--- src/rtl/fifo_sync.sv ---
// Single-clock power-of-two FIFO with an exact fill count, programmable almost
// thresholds, sticky overflow/underflow, and registered or fall-through reads.
module fifo_sync #(
    parameter int WD     = 8,
    parameter int WA     = 3,
    parameter int AF_LVL = (1 << WA) - 2,
    parameter int AE_LVL = 2,
    parameter int FWFT   = 0
) (
    input  logic          clk,
    input  logic          rst_n,
    input  logic          wr_en,
    input  logic [WD-1:0] wdata,
    input  logic          rd_en,
    input  logic          clr_err,
    output logic [WD-1:0] rdata,
    output logic          rdata_valid,
    output logic          full,
    output logic          almost_full,
    output logic          empty,
    output logic          almost_empty,
    output logic [WA:0]   count,
    output logic          overflow,
    output logic          underflow
);

    localparam int DEPTH = 1 << WA;
    localparam logic [WA:0] DEPTH_C = (WA + 1)'(DEPTH);
    localparam logic [WA:0] AF_C    = (WA + 1)'(AF_LVL);
    localparam logic [WA:0] AE_C    = (WA + 1)'(AE_LVL);

    logic [WD-1:0] mem [DEPTH];
    logic [WA-1:0] wptr;
    logic [WA-1:0] rptr;
    logic [WA:0]   cnt;
    logic          wacc;
    logic          racc;

    // Handshake: wr_en is a write valid whose ready is !full, rd_en is a read
    // request whose ready is !empty; an access is taken only at an edge where
    // both are high, and a refused access only touches the sticky error flags.
    assign wacc = wr_en & ~full;
    assign racc = rd_en & ~empty;

    assign full         = (cnt == DEPTH_C);
    assign empty        = (cnt == '0);
    assign almost_full  = (cnt >= AF_C);
    assign almost_empty = (cnt <= AE_C);
    assign count        = cnt;

    // Storage is not reset; the rst_n gate keeps a write from landing during reset.
    always_ff @(posedge clk) begin
        if (wacc && rst_n) begin
            mem[wptr] <= wdata;
        end
    end

    always_ff @(posedge clk or negedge rst_n) begin
        if (!rst_n) begin
            wptr <= '0;
            rptr <= '0;
            cnt  <= '0;
        end else begin
            if (wacc) begin
                wptr <= wptr + 1'b1;
            end
            if (racc) begin
                rptr <= rptr + 1'b1;
            end
            case ({wacc, racc})
                2'b10:   cnt <= cnt + 1'b1;
                2'b01:   cnt <= cnt - 1'b1;
                default: cnt <= cnt;
            endcase
        end
    end

    // Set has priority over clear so an error in the clearing cycle is not lost.
    always_ff @(posedge clk or negedge rst_n) begin
        if (!rst_n) begin
            overflow  <= 1'b0;
            underflow <= 1'b0;
        end else begin
            if (wr_en && full) begin
                overflow <= 1'b1;
            end else if (clr_err) begin
                overflow <= 1'b0;
            end
            if (rd_en && empty) begin
                underflow <= 1'b1;
            end else if (clr_err) begin
                underflow <= 1'b0;
            end
        end
    end

    generate
        if (FWFT != 0) begin : g_fwft
            // Head word is shown directly; zero while empty so reset shows zero.
            assign rdata       = empty ? '0 : mem[rptr];
            assign rdata_valid = ~empty;
        end else begin : g_reg
            logic [WD-1:0] rdata_q;
            logic          valid_q;

            always_ff @(posedge clk or negedge rst_n) begin
                if (!rst_n) begin
                    rdata_q <= '0;
                    valid_q <= 1'b0;
                end else begin
                    valid_q <= racc;
                    if (racc) begin
                        rdata_q <= mem[rptr];
                    end
                end
            end

            assign rdata       = rdata_q;
            assign rdata_valid = valid_q;
        end
    endgenerate

endmodule
--- config.mk ---
export PLATFORM = asap7
export DESIGN_NAME = fifo_sync
export DESIGN_NICKNAME = d
export VERILOG_FILES = /design/src/rtl/fifo_sync.sv
export SDC_FILE = /design/constraint.sdc
export NUM_CORES = 1
export LEC_CHECK = 0
export BUFFER_PORTS_ARGS = -buffer_cell BUFx2_ASAP7_75t_R
export CORE_ASPECT_RATIO = 1.25
export CORE_MARGIN = 2.5
export CORE_UTILIZATION = 55
export CORNER = TC
export CTS_CLUSTER_DIAMETER = 20
export DETAILED_ROUTE_END_ITERATION = 8
export GPL_TIMING_DRIVEN = 0
export MAX_ROUTING_LAYER = M5
export PLACE_DENSITY = 0.83
export SYNTH_ARGS = -nofsm -noshare
export SYNTH_HDL_FRONTEND = slang
export SYNTH_SLANG_ARGS = --single-unit
export TNS_END_PERCENT = 100
--- constraint.sdc ---
# times in ps, capacitances in fF
create_clock -name clk -period 450 [get_ports clk]
set_input_delay 90 -clock clk [delete_from_list [all_inputs] [get_ports clk]]
set_output_delay 90 -clock clk [all_outputs]
set_load 2 [all_outputs]
--- asap7_excerpts/config.mk ---
# Some lines of asap7/config.mk
# A value set with ?= is a default, which the design's own settings replace.
export DONT_USE_CELLS          = *x1p*_ASAP7* *xp*_ASAP7*
export DONT_USE_CELLS          += SDF* ICG*
export IO_PLACER_H             ?= M4
export IO_PLACER_V             ?= M5
export PLACE_DENSITY ?= 0.60
export MIN_ROUTING_LAYER       ?= M2
export MIN_CLK_ROUTING_LAYER   ?= M4
export MAX_ROUTING_LAYER       ?= M7
--- asap7_excerpts/tech.lef ---
# Some lines of asap7/lef/asap7_tech_1x_201209.lef
LAYER M1
  TYPE ROUTING ;
  DIRECTION VERTICAL ;
  PITCH 0.036 ;
  WIDTH 0.018 ;
END M1
LAYER M2
  TYPE ROUTING ;
  DIRECTION HORIZONTAL ;
  WIDTH 0.018 ;
  PITCH 0.045 0.036 ;
END M2
LAYER M3
  TYPE ROUTING ;
  DIRECTION VERTICAL ;
  PITCH 0.036 ;
  WIDTH 0.018 ;
END M3
LAYER M4
  TYPE ROUTING ;
  DIRECTION HORIZONTAL ;
  PITCH 0.048 ;
  WIDTH 0.024 ;
END M4
LAYER M5
  TYPE ROUTING ;
  DIRECTION VERTICAL ;
  PITCH 0.048 ;
  WIDTH 0.024 ;
END M5
LAYER M6
  TYPE ROUTING ;
  DIRECTION HORIZONTAL ;
  PITCH 0.064 ;
  WIDTH 0.032 ;
END M6
LAYER M7
  TYPE ROUTING ;
  DIRECTION VERTICAL ;
  PITCH 0.064 ;
  WIDTH 0.032 ;
  TYPE ROUTING ;
  DIRECTION VERTICAL ;
END M7
# Some lines of asap7/lef/asap7sc7p5t_28_R_1x_220121a.lef
SITE asap7sc7p5t
  CLASS CORE ;
  SIZE 0.054 BY 0.270 ;
END asap7sc7p5t
--- asap7_excerpts/setRC.tcl ---
# Some lines of asap7/setRC.tcl
# Resistance in kohm and capacitance in fF, per um of wire. Final timing uses extracted values instead.
set_layer_rc -layer M2 -resistance 4.62311E-02 -capacitance 1.84542E-01
set_layer_rc -layer M3 -resistance 3.63251E-02 -capacitance 1.53955E-01
set_layer_rc -layer M4 -resistance 2.03083E-02 -capacitance 1.89434E-01
set_layer_rc -layer M5 -resistance 1.93005E-02 -capacitance 1.71593E-01
set_layer_rc -layer M6 -resistance 1.18619E-02 -capacitance 1.76146E-01
set_layer_rc -layer M7 -resistance 1.25311E-02 -capacitance 1.47030E-01
set_wire_rc -signal -resistance 3.23151E-02 -capacitance 1.73323E-01
set_wire_rc -clock -resistance 5.13971E-02 -capacitance 1.44549E-01
--- asap7_excerpts/cells.lib ---
/* Excerpt of the cell library that the flow read, with its values unchanged. It holds, for a
   selection of cell families, the type with the most total area after synthesis (run 1). Some cells
   of the worst setup path after layout (run 1) are included. Some of that path's arcs have their
   delay table, with only the index points near the path's slews and loads. Where several tables fit
   an arc's edges, the slowest sets its delay; tables that set no delay on this path are left out.
   All files have the units and conditions of the first. Everything else is left out. */
/* asap7/lib/NLDM/asap7sc7p5t_AO_RVT_TT_nldm_211120.lib.gz */
library (asap7sc7p5t_AO_RVT_TT_nldm_211120) {
  delay_model : table_lookup;
  capacitive_load_unit (1,ff);
  leakage_power_unit : "1pW";
  time_unit : "1ps";
  voltage_unit : "1V";
  nom_temperature : 25;
  nom_voltage : 0.7;
  operating_conditions (PVT_0P7V_25C) {
    process : 1;
    temperature : 25;
    voltage : 0.7;
  }
  cell (AO21x1_ASAP7_75t_R) {
    area : 0.08748;
    leakage_power () {
      value : 121.333;
    }
    pin (Y) {
      direction : output;
      function : "(A1 * A2) + (B)";
      max_capacitance : 46.08;
    }
    pin (A1) {
      direction : input;
      capacitance : 0.556025;
    }
    pin (A2) {
      direction : input;
      capacitance : 0.57002;
    }
    pin (B) {
      direction : input;
      capacitance : 0.570737;
    }
  }
}
/* asap7/lib/NLDM/asap7sc7p5t_INVBUF_RVT_TT_nldm_220122.lib.gz */
library (asap7sc7p5t_INVBUF_RVT_TT_nldm_211120) {
  lu_table_template (delay_template_7x7_x1) {
    variable_1 : input_net_transition;
    variable_2 : total_output_net_capacitance;
  }
  cell (INVx1_ASAP7_75t_R) {
    area : 0.04374;
    pin (Y) {
      direction : output;
      function : "!A";
      max_capacitance : 46.08;
      timing () {
        related_pin : "A";
        timing_sense : negative_unate;
        timing_type : combinational;
        cell_fall (delay_template_7x7_x1) {
          index_1 ("10, 20");
          index_2 ("2.88, 5.76");
          values ( \
            "14.8368, 24.1492", \
            "18.4017, 27.697" \
          );
        }
      }
    }
    pin (A) {
      direction : input;
      capacitance : 0.619928;
    }
  }
}
/* asap7/lib/NLDM/asap7sc7p5t_OA_RVT_TT_nldm_211120.lib.gz */
library (asap7sc7p5t_OA_RVT_TT_nldm_211120) {
  cell (OA211x2_ASAP7_75t_R) {
    area : 0.11664;
    leakage_power () {
      value : 158.446;
    }
    pin (Y) {
      direction : output;
      function : "(A1 * B * C) + (A2 * B * C)";
      max_capacitance : 92.16;
    }
    pin (A1) {
      direction : input;
      capacitance : 0.488092;
    }
    pin (A2) {
      direction : input;
      capacitance : 0.516908;
    }
    pin (B) {
      direction : input;
      capacitance : 0.393812;
    }
    pin (C) {
      direction : input;
      capacitance : 0.404454;
    }
  }
}
/* asap7/lib/NLDM/asap7sc7p5t_SEQ_RVT_TT_nldm_220123.lib */
library (asap7sc7p5t_SEQ_RVT_TT_nldm_220123) {
  cell (DFFHQNx1_ASAP7_75t_R) {
    area : 0.2916;
    leakage_power () {
      value : 229.737;
    }
    pin (QN) {
      direction : output;
      function : "IQN";
      max_capacitance : 46.08;
    }
    pin (CLK) {
      direction : input;
      capacitance : 0.474736;
    }
    pin (D) {
      direction : input;
      capacitance : 0.558822;
    }
    ff (IQN,IQNN) {
      clocked_on : "CLK";
      next_state : "!D";
    }
  }
}
/* asap7/lib/NLDM/asap7sc7p5t_SIMPLE_RVT_TT_nldm_211120.lib.gz */
library (asap7sc7p5t_SIMPLE_RVT_TT_nldm_211120) {
  lu_table_template (delay_template_7x7_x1) {
    variable_1 : input_net_transition;
    variable_2 : total_output_net_capacitance;
  }
  cell (AND2x2_ASAP7_75t_R) {
    area : 0.08748;
    pin (Y) {
      direction : output;
      function : "(A * B)";
      max_capacitance : 92.16;
      timing () {
        related_pin : "A";
        timing_sense : positive_unate;
        timing_type : combinational;
        cell_fall (delay_template_7x7_x1) {
          index_1 ("20, 40");
          index_2 ("1.44, 2.88, 5.76");
          values ( \
            "25.4196, 28.5315, 33.8085", \
            "32.0602, 35.2617, 40.5906" \
          );
        }
      }
    }
    pin (A) {
      direction : input;
      capacitance : 0.483326;
    }
    pin (B) {
      direction : input;
      capacitance : 0.526322;
    }
  }
  cell (FAx1_ASAP7_75t_R) {
    area : 0.20412;
    pin (CON) {
      direction : output;
      function : "(!A * !B) + (!A * !CI) + (!B * !CI)";
      max_capacitance : 46.08;
      timing () {
        related_pin : "CI";
        timing_sense : negative_unate;
        timing_type : combinational;
        when : "(!A * B)";
        cell_rise (delay_template_7x7_x1) {
          index_1 ("10, 20, 40");
          index_2 ("1.44, 2.88");
          values ( \
            "25.8776, 37.3081", \
            "28.9828, 40.3977", \
            "35.5839, 47.0042" \
          );
        }
      }
    }
    pin (SN) {
      direction : output;
      function : "(A * B * !CI) + (A * !B * CI) + (!A * B * CI) + (!A * !B * !CI)";
      max_capacitance : 46.08;
    }
    pin (A) {
      direction : input;
      capacitance : 1.82696;
    }
    pin (B) {
      direction : input;
      capacitance : 1.99671;
    }
    pin (CI) {
      direction : input;
      capacitance : 1.49446;
    }
  }
  cell (NAND2x1_ASAP7_75t_R) {
    area : 0.08748;
    leakage_power () {
      value : 91.2355;
    }
    pin (Y) {
      direction : output;
      function : "(!A) + (!B)";
      max_capacitance : 46.08;
    }
    pin (A) {
      direction : input;
      capacitance : 0.990183;
    }
    pin (B) {
      direction : input;
      capacitance : 0.990331;
    }
  }
  cell (NOR2x1_ASAP7_75t_R) {
    area : 0.08748;
    leakage_power () {
      value : 82.0628;
    }
    pin (Y) {
      direction : output;
      function : "(!A * !B)";
      max_capacitance : 46.08;
    }
    pin (A) {
      direction : input;
      capacitance : 1.00136;
    }
    pin (B) {
      direction : input;
      capacitance : 1.01718;
    }
  }
  cell (OR2x2_ASAP7_75t_R) {
    area : 0.08748;
    pin (Y) {
      direction : output;
      function : "(A) + (B)";
      max_capacitance : 92.16;
      timing () {
        related_pin : "B";
        timing_sense : positive_unate;
        timing_type : combinational;
        cell_rise (delay_template_7x7_x1) {
          index_1 ("10, 20");
          index_2 ("1.44, 2.88, 5.76");
          values ( \
            "19.582, 23.0386, 29.118", \
            "22.9323, 26.2979, 32.3602" \
          );
        }
      }
    }
    pin (A) {
      direction : input;
      capacitance : 0.506717;
    }
    pin (B) {
      direction : input;
      capacitance : 0.520764;
    }
  }
  cell (XNOR2x2_ASAP7_75t_R) {
    area : 0.16038;
    pin (Y) {
      direction : output;
      function : "(A * B) + (!A * !B)";
      max_capacitance : 92.16;
      timing () {
        related_pin : "B";
        timing_sense : positive_unate;
        timing_type : combinational;
        when : "A";
        cell_rise (delay_template_7x7_x1) {
          index_1 ("5, 10, 20");
          index_2 ("1.44, 2.88");
          values ( \
            "22.3553, 26.1395", \
            "23.8582, 27.6292", \
            "27.1661, 30.9165" \
          );
        }
      }
    }
    pin (A) {
      direction : input;
      capacitance : 0.972655;
    }
    pin (B) {
      direction : input;
      capacitance : 0.940348;
    }
  }
}
* Yosys cells after proc, flatten, opt, wreduce, memory -nomap -nowiden *
Memories as Yosys holds them, arrays and structs flattened. A register that Yosys moved wholly into a read port is not among the register bits.
Index checks and enable logic that the tools add are counted.

word-level totals
  bits in writable memories = 64
  memories kept = 1
  bits in registers = 13
  output and inout port bits = 19
  input bits = 13
  logic and storage cells = 34

memories
  name  depth  bits a word  rd ports  clocked after memory_dff  wr ports  RTL line  RTL
  mem   8      8            1         1                         1         32        logic [WD-1:0] mem [DEPTH];

operators by class
  muxes and demuxes = 6
  bitwise logic cells = 4
  order comparisons = 2
  add/sub/neg operators = 4
  reduce and logical (&&, ||, !) cells = 8
  eq/ne operators = 3

operators by type and width
  operator             number
  $pmux 4 s2           1
  $add 3x1->3 const B  2
  $reduce_bool 2->1    3
  $mux 1               5
  $add 4x1->4 const B  1
  $eq 4x4->1 const B   1
  $ge 4x3->1 const B   1
  $le 4x2->1 const B   1
  $logic_not 4->1      1
  $sub 4x1->4 const B  1
  $logic_and 1x1->1    3
  $and 1x1->1          2
  $eq 2x1->1 const B   1
  $eq 2x2->1 const B   1
  $not 1->1            2
  $logic_not 1->1      1

* Depth between registers and ports, before layout *
Gate-level depths: netlist (run 1).

  depth in word-level cells = 6
  gate-level depth with buffers = 10
  depth with buffers taken out = 8

* Worst setup path before layout (run 1) *
OpenSTA, ideal clock, no wires.

  path kind = flip-flop to flip-flop
  start point = register cnt[3] (netlist: count[3])
  end point = register cnt[2] (netlist: count[2])
  path buffers = 2
  required time = 441.3 ps
  arrival = 329.4 ps
  setup slack = 111.9 ps
  cell stages (with the launch flop) = 11
  path through = DFFASRHQNx1 BUFx3 AND4x1 OR2x2 INVx1 BUFx2 AND2x2 FAx1 AND3x1 AO21x1 XNOR2x2

on the way
  longest elaborated chain between the ends = 5
  elaborated cells between the ends (all ways) = 10
  those cells by class = 3 x eq/ne; 1 x mux; 4 x bitwise; 2 x reduce/logical

RTL lines
  element                                          RTL line  RTL
  start: declaration                               35        logic [WA:0] cnt;
  start signal: assignment                         71        2'b10: cnt <= cnt + 1'b1;
  start signal: assignment                         72        2'b01: cnt <= cnt - 1'b1;
  start signal: assignment                         73        default: cnt <= cnt;
  $logic_not 4->1 (*)                              46        assign empty = (cnt == '0);
  net empty                                        20        output logic empty,
  $not 1->1 (*)                                    43        assign racc = rd_en & ~empty;
  $and 1x1->1 (*)                                  43
  net racc                                         37        logic racc;
  $eq 2x1->1 or $eq 2x2->1 (tied branches)         70        case ({wacc, racc})
  $pmux 4 s2 or $reduce_bool 2->1 (tied branches)  -

Mark *: on every way through the listed nets, which the timed path passes. The rest lies on a longest branch.
A chain may end at the register's enable or synchronous reset.

* Final worst setup path (run 1) *
  start point = register cnt[2] (netlist: count[2])
  end point = register cnt[2] (netlist: count[2])

on the way
  longest elaborated chain between the ends = 5
  elaborated cells between the ends (all ways) = 12
  those cells by class = 2 x add/sub; 3 x eq/ne; 1 x mux; 4 x bitwise; 2 x reduce/logical

RTL lines
  element                                          RTL line
  $logic_not 4->1 (*)                              46
  $not 1->1 (*)                                    43
  $and 1x1->1 (*)                                  43
  net racc                                         37
  $eq 2x1->1 or $eq 2x2->1 (tied branches)         70
  $pmux 4 s2 or $reduce_bool 2->1 (tied branches)  -

Marks and branches as above.

* Cells and area after synthesis (run 1), for the excerpt's cell types *
instances and area
  cell type         number  area (um2)
  DFFHQNx1          64      18.662
  AO21x1            52      4.549
  NOR2x1            51      4.461
  NAND2x1           50      4.374
  OA211x2           33      3.849
  INVx1             57      2.493
  XNOR2x2           7       1.123
  AND2x2            6       0.525
  FAx1              1       0.204
  OR2x2             1       0.087
  other types (17)  103     17.365
  all cells         425     57.693

* Slew, load and delay along the final worst setup path (run 1) *
Extracted parasitics: loads include the wires, and delays are computed at the effective capacitance, not at the whole load.

launch
  path kind = flip-flop to flip-flop
  clock arrival at the launching flip-flop = 64.0 ps

arc by arc
  cell type    pins       edge in and out  wire delay to the input (ps)  slew at the input (ps)  output load (fF)  cell delay (ps)  arrival at the output (ps)
  DFFASRHQNx1  CLK -> QN  rise -> rise     0.0                           25.8                    5.17              82.5             146.4
  AND4x1       D -> Y     rise -> rise     0.9                           60.9                    1.19              39.5             186.8
  OR2x2        B -> Y     rise -> rise     0.1                           19.3                    2.85              25.8             212.6
  INVx1        A -> Y     rise -> fall     0.5                           17.4                    3.32              18.8             232.0
  BUFx2        A -> Y     fall -> fall     0.1                           26.4                    7.09              36.0             268.0
  AND2x2       A -> Y     fall -> fall     0.2                           30.0                    1.60              29.0             297.2
  FAx1         CI -> CON  fall -> rise     0.1                           10.9                    1.67              27.9             325.3
  AND3x1       A -> Y     rise -> rise     0.1                           51.0                    0.61              32.1             357.5
  AO21x1       B -> Y     rise -> rise     0.0                           12.6                    0.99              17.4             375.0
  XNOR2x2      B -> Y     rise -> rise     0.0                           14.8                    0.64              23.3             398.3

end of the path
  arrival = 398.4 ps
  required time = 500.9 ps
  setup slack = 102.5 ps

==> reports/results.txt, run 1 <==
ys flop type: DFFHQNx1
vias per inst: 6.514
GRT Total Usage: 7.461%
post-synthesis register bit count: 85
setup violators final: 0
status: finished clean
hold buffers post-CTS: 0
CP Launch Type: register
CP max-delay cell: DFFASRHQNx1
total CTS buffers: 9
Tcrit/Tclk final: 77.23%
MaxCap Viol Count: 0
# resized after CTS: 0
sum of buffers and inverters on the critical path: 2
HP Class: input port to asynchronous set/reset pin
Max transition margin: 69.67%
IO Count: 32
Static Leak: 0.04875 uW
max incr delay on CP: 82 ps
design area: 65.11 um^2
Cells after Synth: 425
Clock Skew: 4.363 ps
Std-Cell Rows: 41
Yosys top cell area share: 32.35%
Hold Violations, Final: 0
delay-heaviest family, CP: simple AND/OR/NAND/NOR gates
Max Clk Rate: 2.878 GHz
library cells used by synthesis: 27
Synth async-reset ratio: 24.71%
grt total ovfl: 0
Clock Latency Late Sink: 66 ps
R2R Path Start: count[2]
CP Data Required Time: 501 ps
chip width: 14.16 um
H-Tree Depth: 3
Crit Path Category: register to register
synthesized area per cell: 0.1357 um^2
Pins Over Slew Limit: 0
CP Cell Sequence: AND4x1 -> OR2x2 -> INVx1 -> BUFx2 -> AND2x2 -> FAx1 -> AND3x1 -> AO21x1 -> XNOR2x2
vias in the first global route: 3544
Ys Warns: 1
dpl cell area: 63.22 um^2
RR Endpoint: count[2]
antenna cells: 0
Inst Count DP: 558
detailed-route via count: 3739
1st-iter DRT viols: 102
Period minus WS final: 347.5 ps
crit-path max FO: 10
IO Port Bufs: 31
synth top area cells: DFFHQNx1, DFFASRHQNx1, AO21x1, NOR2x1, NAND2x1
post-route insts no fill: 574
Tightest Pin Transition: 97.05 ps
Die Ht: 16.45 um
PwrDens: 18040 nW/um^2
# nets final: 501
Final HPWL DP: 819.7 um
cell depth of the worst flop-to-flop path: 9
pin count of the biggest net entering global routing: 23
Clock transition at path regs: 26 ps
setup TNS: 0 ps
fraction of layout instances using a drive strength above 1: 30.89%
First-pass DRT Iterations: 4
critical path arrival: 398 ps
synthesized cell area: 57.69 um^2
CTS root buffer: BUFx4
Clock Tree Buf Depth: 2
RD Place Congestion: 0.6406
RSZ-0062 raised after global routing: no
# clock sinks: 85
DRC viols: 0
routed wire length: 1074 um
Area Overhead vs Synth: 12.86%
VDD IR-drop max: 6.058 mV
Die ar.: 232.9 um^2
first-pass GRT wire length: 1704 um
Antenna Nets Post-Route: 0
critical path endpoint category: register
R2R setup slack: 102 ps
Core Region: 100.4 um^2
initial core utilization: 57.45%
sequential share of the synthesized area: 46.15%
routed len/inst: 1.871 um
post-CTS setup buffer count: 0
top cell type by total area after synthesis: DFFHQNx1
CTS tree: built
-- synthesized netlist by cell type (2+ instances only) --
cell and n:
AO32x1 2, NAND2x1 50, INVx1 57, AND5x2 6
BUFx3 5, AO21x1 52, XNOR2x2 7, BUFx6f 7
OAI21x1 2, DFFASRHQNx1 21, OA211x2 33, OR5x1 10
NOR2x1 51, OR3x1 3, OA21x2 25, AND2x2 6
BUFx2 13, AND3x1 3, DFFHQNx1 64
-- how the worst max path moves through the flow --
stage	from	endpoint	slack [ps]	cells past startpoint
2_1_floorplan	count[3]	count[2]	112	10
3_3_place_gp	rst_n	mem[4][7]	79	8
3_5_place_dp	rst_n	mem[4][6]	76	8
4_1_cts	count[2]	count[2]	101	9
5_1_grt	count[2]	count[2]	86	9
6_report	count[2]	count[2]	102	9
-- per-layer routing --
metal	global-route usage (%)	wire length (um)	vias up
M5	1.876	35	0
M4	1.941	87	32
M6	-	0	0
M7	-	0	-
M1	-	-	1506
M2	11.62	393	2026
M3	12.27	558	175
-- logic make-up after synthesis --
| logic type | Yosys count | share of synthesized area (%) |
|---|---|---|
| AO/OA/AOI/OAI | 115 | 19.99 |
| XOR/XNOR | 7 | 1.946 |
| other | 1 | 0.07582 |
| buffers and inverters | 83 | 8.618 |
| flip-flops | 85 | 46.15 |
| adder cells (fa/ha/maj) | 1 | 0.3538 |
| AND/OR/NAND/NOR | 133 | 22.87 |
-- registers in the layout, summed over array words and instances (netlist names) --
name         flops
mem             64
rdata            8
count            4
rptr             3
wptr             3
overflow         1
rdata_valid      1
underflow        1
-- layout by cell type (no fill, tap or decap), drive strengths merged, types with 7 or more instances in the layout --
cell type  Yosys  layout
NOR2          51      51
INV           58      61
AO21          52      52
XNOR2          7       7
OA21          25      25
OR5           10      10
NAND2         50      50
OA211         33      33
DFFHQN        64      64
TIEHI          1      21
BUF           25      69
DFFASRHQN     21      21
-- through the flow --
step	total power (uW)	hold WS [ps]	setup slack, ps	util (%)
floorplan	950.8	63.34	111.9	-
global placement	1027	64.75	79.26	62.95
detailed placement	1036	65.71	76.07	62.95
CTS	1177	33.61	100.8	64.84
global route	1216	31.90	85.74	64.84
finish	1175	31.56	102.5	64.84
-- power by group --
| group | internal (uW) | total (uW) | switching (uW) | leakage [uW] |
|---|---|---|---|---|
| clock network | 69.9 | 148 | 78.0 | 0.00242 |
| registers | 425 | 509 | 83.6 | 0.0184 |
| logic | 276 | 518 | 242 | 0.0279 |
-- layout make-up --
class	instances	area [um^2]
fillers	548	35.31
flip-flops and latches	85	26.62
multi-input cells	256	26.05
inverters	58	2.566
plain buffers	25	2.406
well taps	82	2.391
repair buffers	31	2.260
clock buffers	13	1.604
tie cells	21	0.9185
clock inverters	3	0.2916
Power figures use the tool's default switching activity.
==> run 2: changes to the inputs <==
--- a/config.mk
+++ b/config.mk
@@ -8,13 +8,13 @@
 export BUFFER_PORTS_ARGS = -buffer_cell BUFx2_ASAP7_75t_R
 export CORE_ASPECT_RATIO = 1.25
 export CORE_MARGIN = 2.5
-export CORE_UTILIZATION = 55
+export CORE_UTILIZATION = 54
 export CORNER = TC
 export CTS_CLUSTER_DIAMETER = 20
 export DETAILED_ROUTE_END_ITERATION = 8
 export GPL_TIMING_DRIVEN = 0
 export MAX_ROUTING_LAYER = M5
-export PLACE_DENSITY = 0.83
+export PLACE_DENSITY = 0.84
 export SYNTH_ARGS = -nofsm -noshare
 export SYNTH_HDL_FRONTEND = slang
 export SYNTH_SLANG_ARGS = --single-unit
==> constraint.sdc (replaced) <==
# times in ps, capacitances in fF
create_clock -name clk -period 280 [get_ports clk]
set_input_delay 56 -clock clk [delete_from_list [all_inputs] [get_ports clk]]
set_output_delay 56 -clock clk [all_outputs]
set_load 2 [all_outputs]
==> run 2 against run 1 <==
  * The flow now finishes with violations (hold timing, setup timing)
  * Sequential share of layout area decreased by 1.9 points
  * Highest routed layer unchanged
  * Via count increased by 8.6%
  * Non-clock buffer count increased by 27
  * Clock skew increased by 0.86 ps
  * Combinational power increased by 76%
  * Clock power increased by 46%
  * Wire length increased by 11%
  * First-iteration DRC count decreased by 17%
==> reports/results.txt, run 2 (same netlist as run 1, synthesis figures left out) <==
status: complete, but fails checks
failing checks: hold timing, setup timing
IO Port Bufs: 31 (unchanged)
first-pass GRT wire length: 1844 um (+8.2%)
Power Total: 1944 uW (+65%)
Clock transition at path regs: 27 ps (about the same)
RD Place Congestion: 0.6558 (+2.4%)
WL M2: 434 um (+10%)
Worst Hold Slack: -0.6111 ps (-32.17 ps)
Tightest Pin Transition: 92.51 ps (-4.531 ps)
Core Region: 104.1 um^2 (+3.7%)
Tcrit/Tclk final: 104.3% (+27 points)
H-Tree Depth: 3 (unchanged)
DR WL M3: 618 um (+11%)
pin count of the biggest net entering global routing: 23 (unchanged)
Static Leak: 0.05430 uW (+11%)
critical path arrival: 344 ps (-55 ps)
DP Worst Slack: -57.00 ps (-133.1 ps)
RSZ-0062 raised after global routing: yes
critical path endpoint category: register
GRT Total Usage: 7.892% (+0.43 points)
routed len/inst: 1.982 um (+5.9%)
detailed-route via count: 4062 (+8.6%)
total CTS buffers: 9 (unchanged)
R2R Path Start: count[0]
setup violators final: 18 (+18)
initial core utilization: 55.42% (-2.0 points)
VDD IR-drop max: 11.49 mV (+90%)
crit-path max FO: 4 (-6)
Clock Tree Buf Depth: 2 (unchanged)
Die Ht: 16.56 um (+0.64%)
CP Data Required Time: 332 ps (-169 ps)
CTS root buffer: BUFx4
HP Class: input port to asynchronous set/reset pin
First-pass DRT Iterations: 4 (unchanged)
Largest register FFs: 64 (unchanged)
IO Count: 32 (unchanged)
Max Clk Rate: 3.425 GHz (+19%)
commonest non-fill, non-tap cells in the layout: DFFHQNx1, INVx1, AO21x1, NOR2x1, NAND2x1
setup ws final: -11.97 ps (-114.4 ps)
Largest Register: mem
grt total ovfl: 0 (unchanged)
Clock Latency Late Sink: 65 ps (about the same)
Final HPWL DP: 844.8 um (+3.1%)
hold buffers post-CTS: 0 (unchanged)
# clock sinks: 85 (unchanged)
DRC viols: 0 (unchanged)
vias per inst: 6.736 (+3.4%)
Area Overhead vs Synth: 18.27%
routed wire length: 1195 um (+11%)
Hold Violations, Final: 4 (+4)
Antenna Nets Post-Route: 0 (unchanged)
fraction of layout instances using a drive strength above 1: 35.26% (+4.4 points)
vias in the first global route: 3716 (+4.9%)
chip width: 14.25 um (+0.60%)
# nets final: 528 (+5.4%)
CP Launch Point: count[0]
Crit Path Category: register to register
cell depth of the worst flop-to-flop path: 9 (unchanged)
CP Launch Type: register
CTS tree: built
Max transition margin: 71.09% (+1.4 points)
Pins Over Slew Limit: 0 (unchanged)
setup TNS: -98.78 ps (-98.78 ps)
detailed-routed wire length on M4: 112 um (+29%)
antenna cells: 0 (unchanged)
PwrDens: 28490 nW/um^2 (+58%)
Clock Skew: 5.226 ps (+0.8623 ps)
R2R setup slack: -12 ps (-114 ps)
Std-Cell Rows: 42 (+2.4%)
RR Endpoint: count[2]
uppermost routed layer: M5
Die ar.: 235.8 um^2 (+1.2%)
1st-iter DRT viols: 85 (-17%)
Period minus WS final: 292.0 ps (-55.55 ps)
MaxCap Viol Count: 0 (unchanged)
commonest non-fill, non-tap cell in the layout: DFFHQNx1
==> run 2: changes by cell type in the layout (fill, tap and decap cells not counted), moves of 2 or more <==
cell and change:
BUFx3 +20, BUFx6f +11, BUFx2 -3, BUFx10 -2, INVx1 -2, INVx3 +2
==> run 2: area by class of cell <==
type	instances	area [um^2]
tie cells	21	0.9185
fillers	509	35.87
inverters	58	2.668
plain buffers	23	2.435
multi-input cells	256	26.19
repair buffers	60	5.293
flip-flops and latches	85	26.62
clock buffers	13	1.443
well taps	84	2.449
clock inverters	3	0.2187
==> run 2: worst max-delay path, stage by stage, from the launching register on <==
cell,delay [ps]
DFFASRHQNx1,62
BUFx6f,21
AND4x1,33
OR2x2,27
INVx3,8
AND2x4,20
FAx1,31
AND3x1,33
AO21x1,18
XNOR2x2,23
==> run 2: how the worst max path moves through the flow <==
stage / to
after floorplan: count[2]
after global placement: mem[7][5]
after detailed placement: mem[4][7]
after CTS: count[2]
after global routing: count[2]
final: count[2]
==> run 2: where the power goes <==
group	switching (uW)	total (uW)	internal, uW
sequential	132	816	684
combinational	417	913	496
clock	120	216	95.9
total	669	1940	1280
==> run 2: stage by stage <==
stage	cell area (um^2)	util [%]	cells	hold WS, ps
global route	68.23	65.55	603	0.05868
finish	68.23	65.55	603	-0.6111
floorplan	58.73	-	445	34.84
CTS	67.71	65.04	598	1.566
detailed placement	63.44	60.94	560	64.65
global placement	63.44	60.94	560	64.75
==> run 2: metal layers <==
metal  GRT usage [%]  vias up
M1                 -     1560
M2             12.94     2239
M7                 -        -
M3             12.68      242
M4             1.704       21
M5             1.973        0
M6                 -        0
==> run 2: repair_timing <==
item | in CTS | in global routing
gates resized for setup | 11 | 8
cloned | 0 | 0
endpoints found under the setup margin | 68 | 35
setup buffers | 22 | 7
pin swaps | 14 | 6
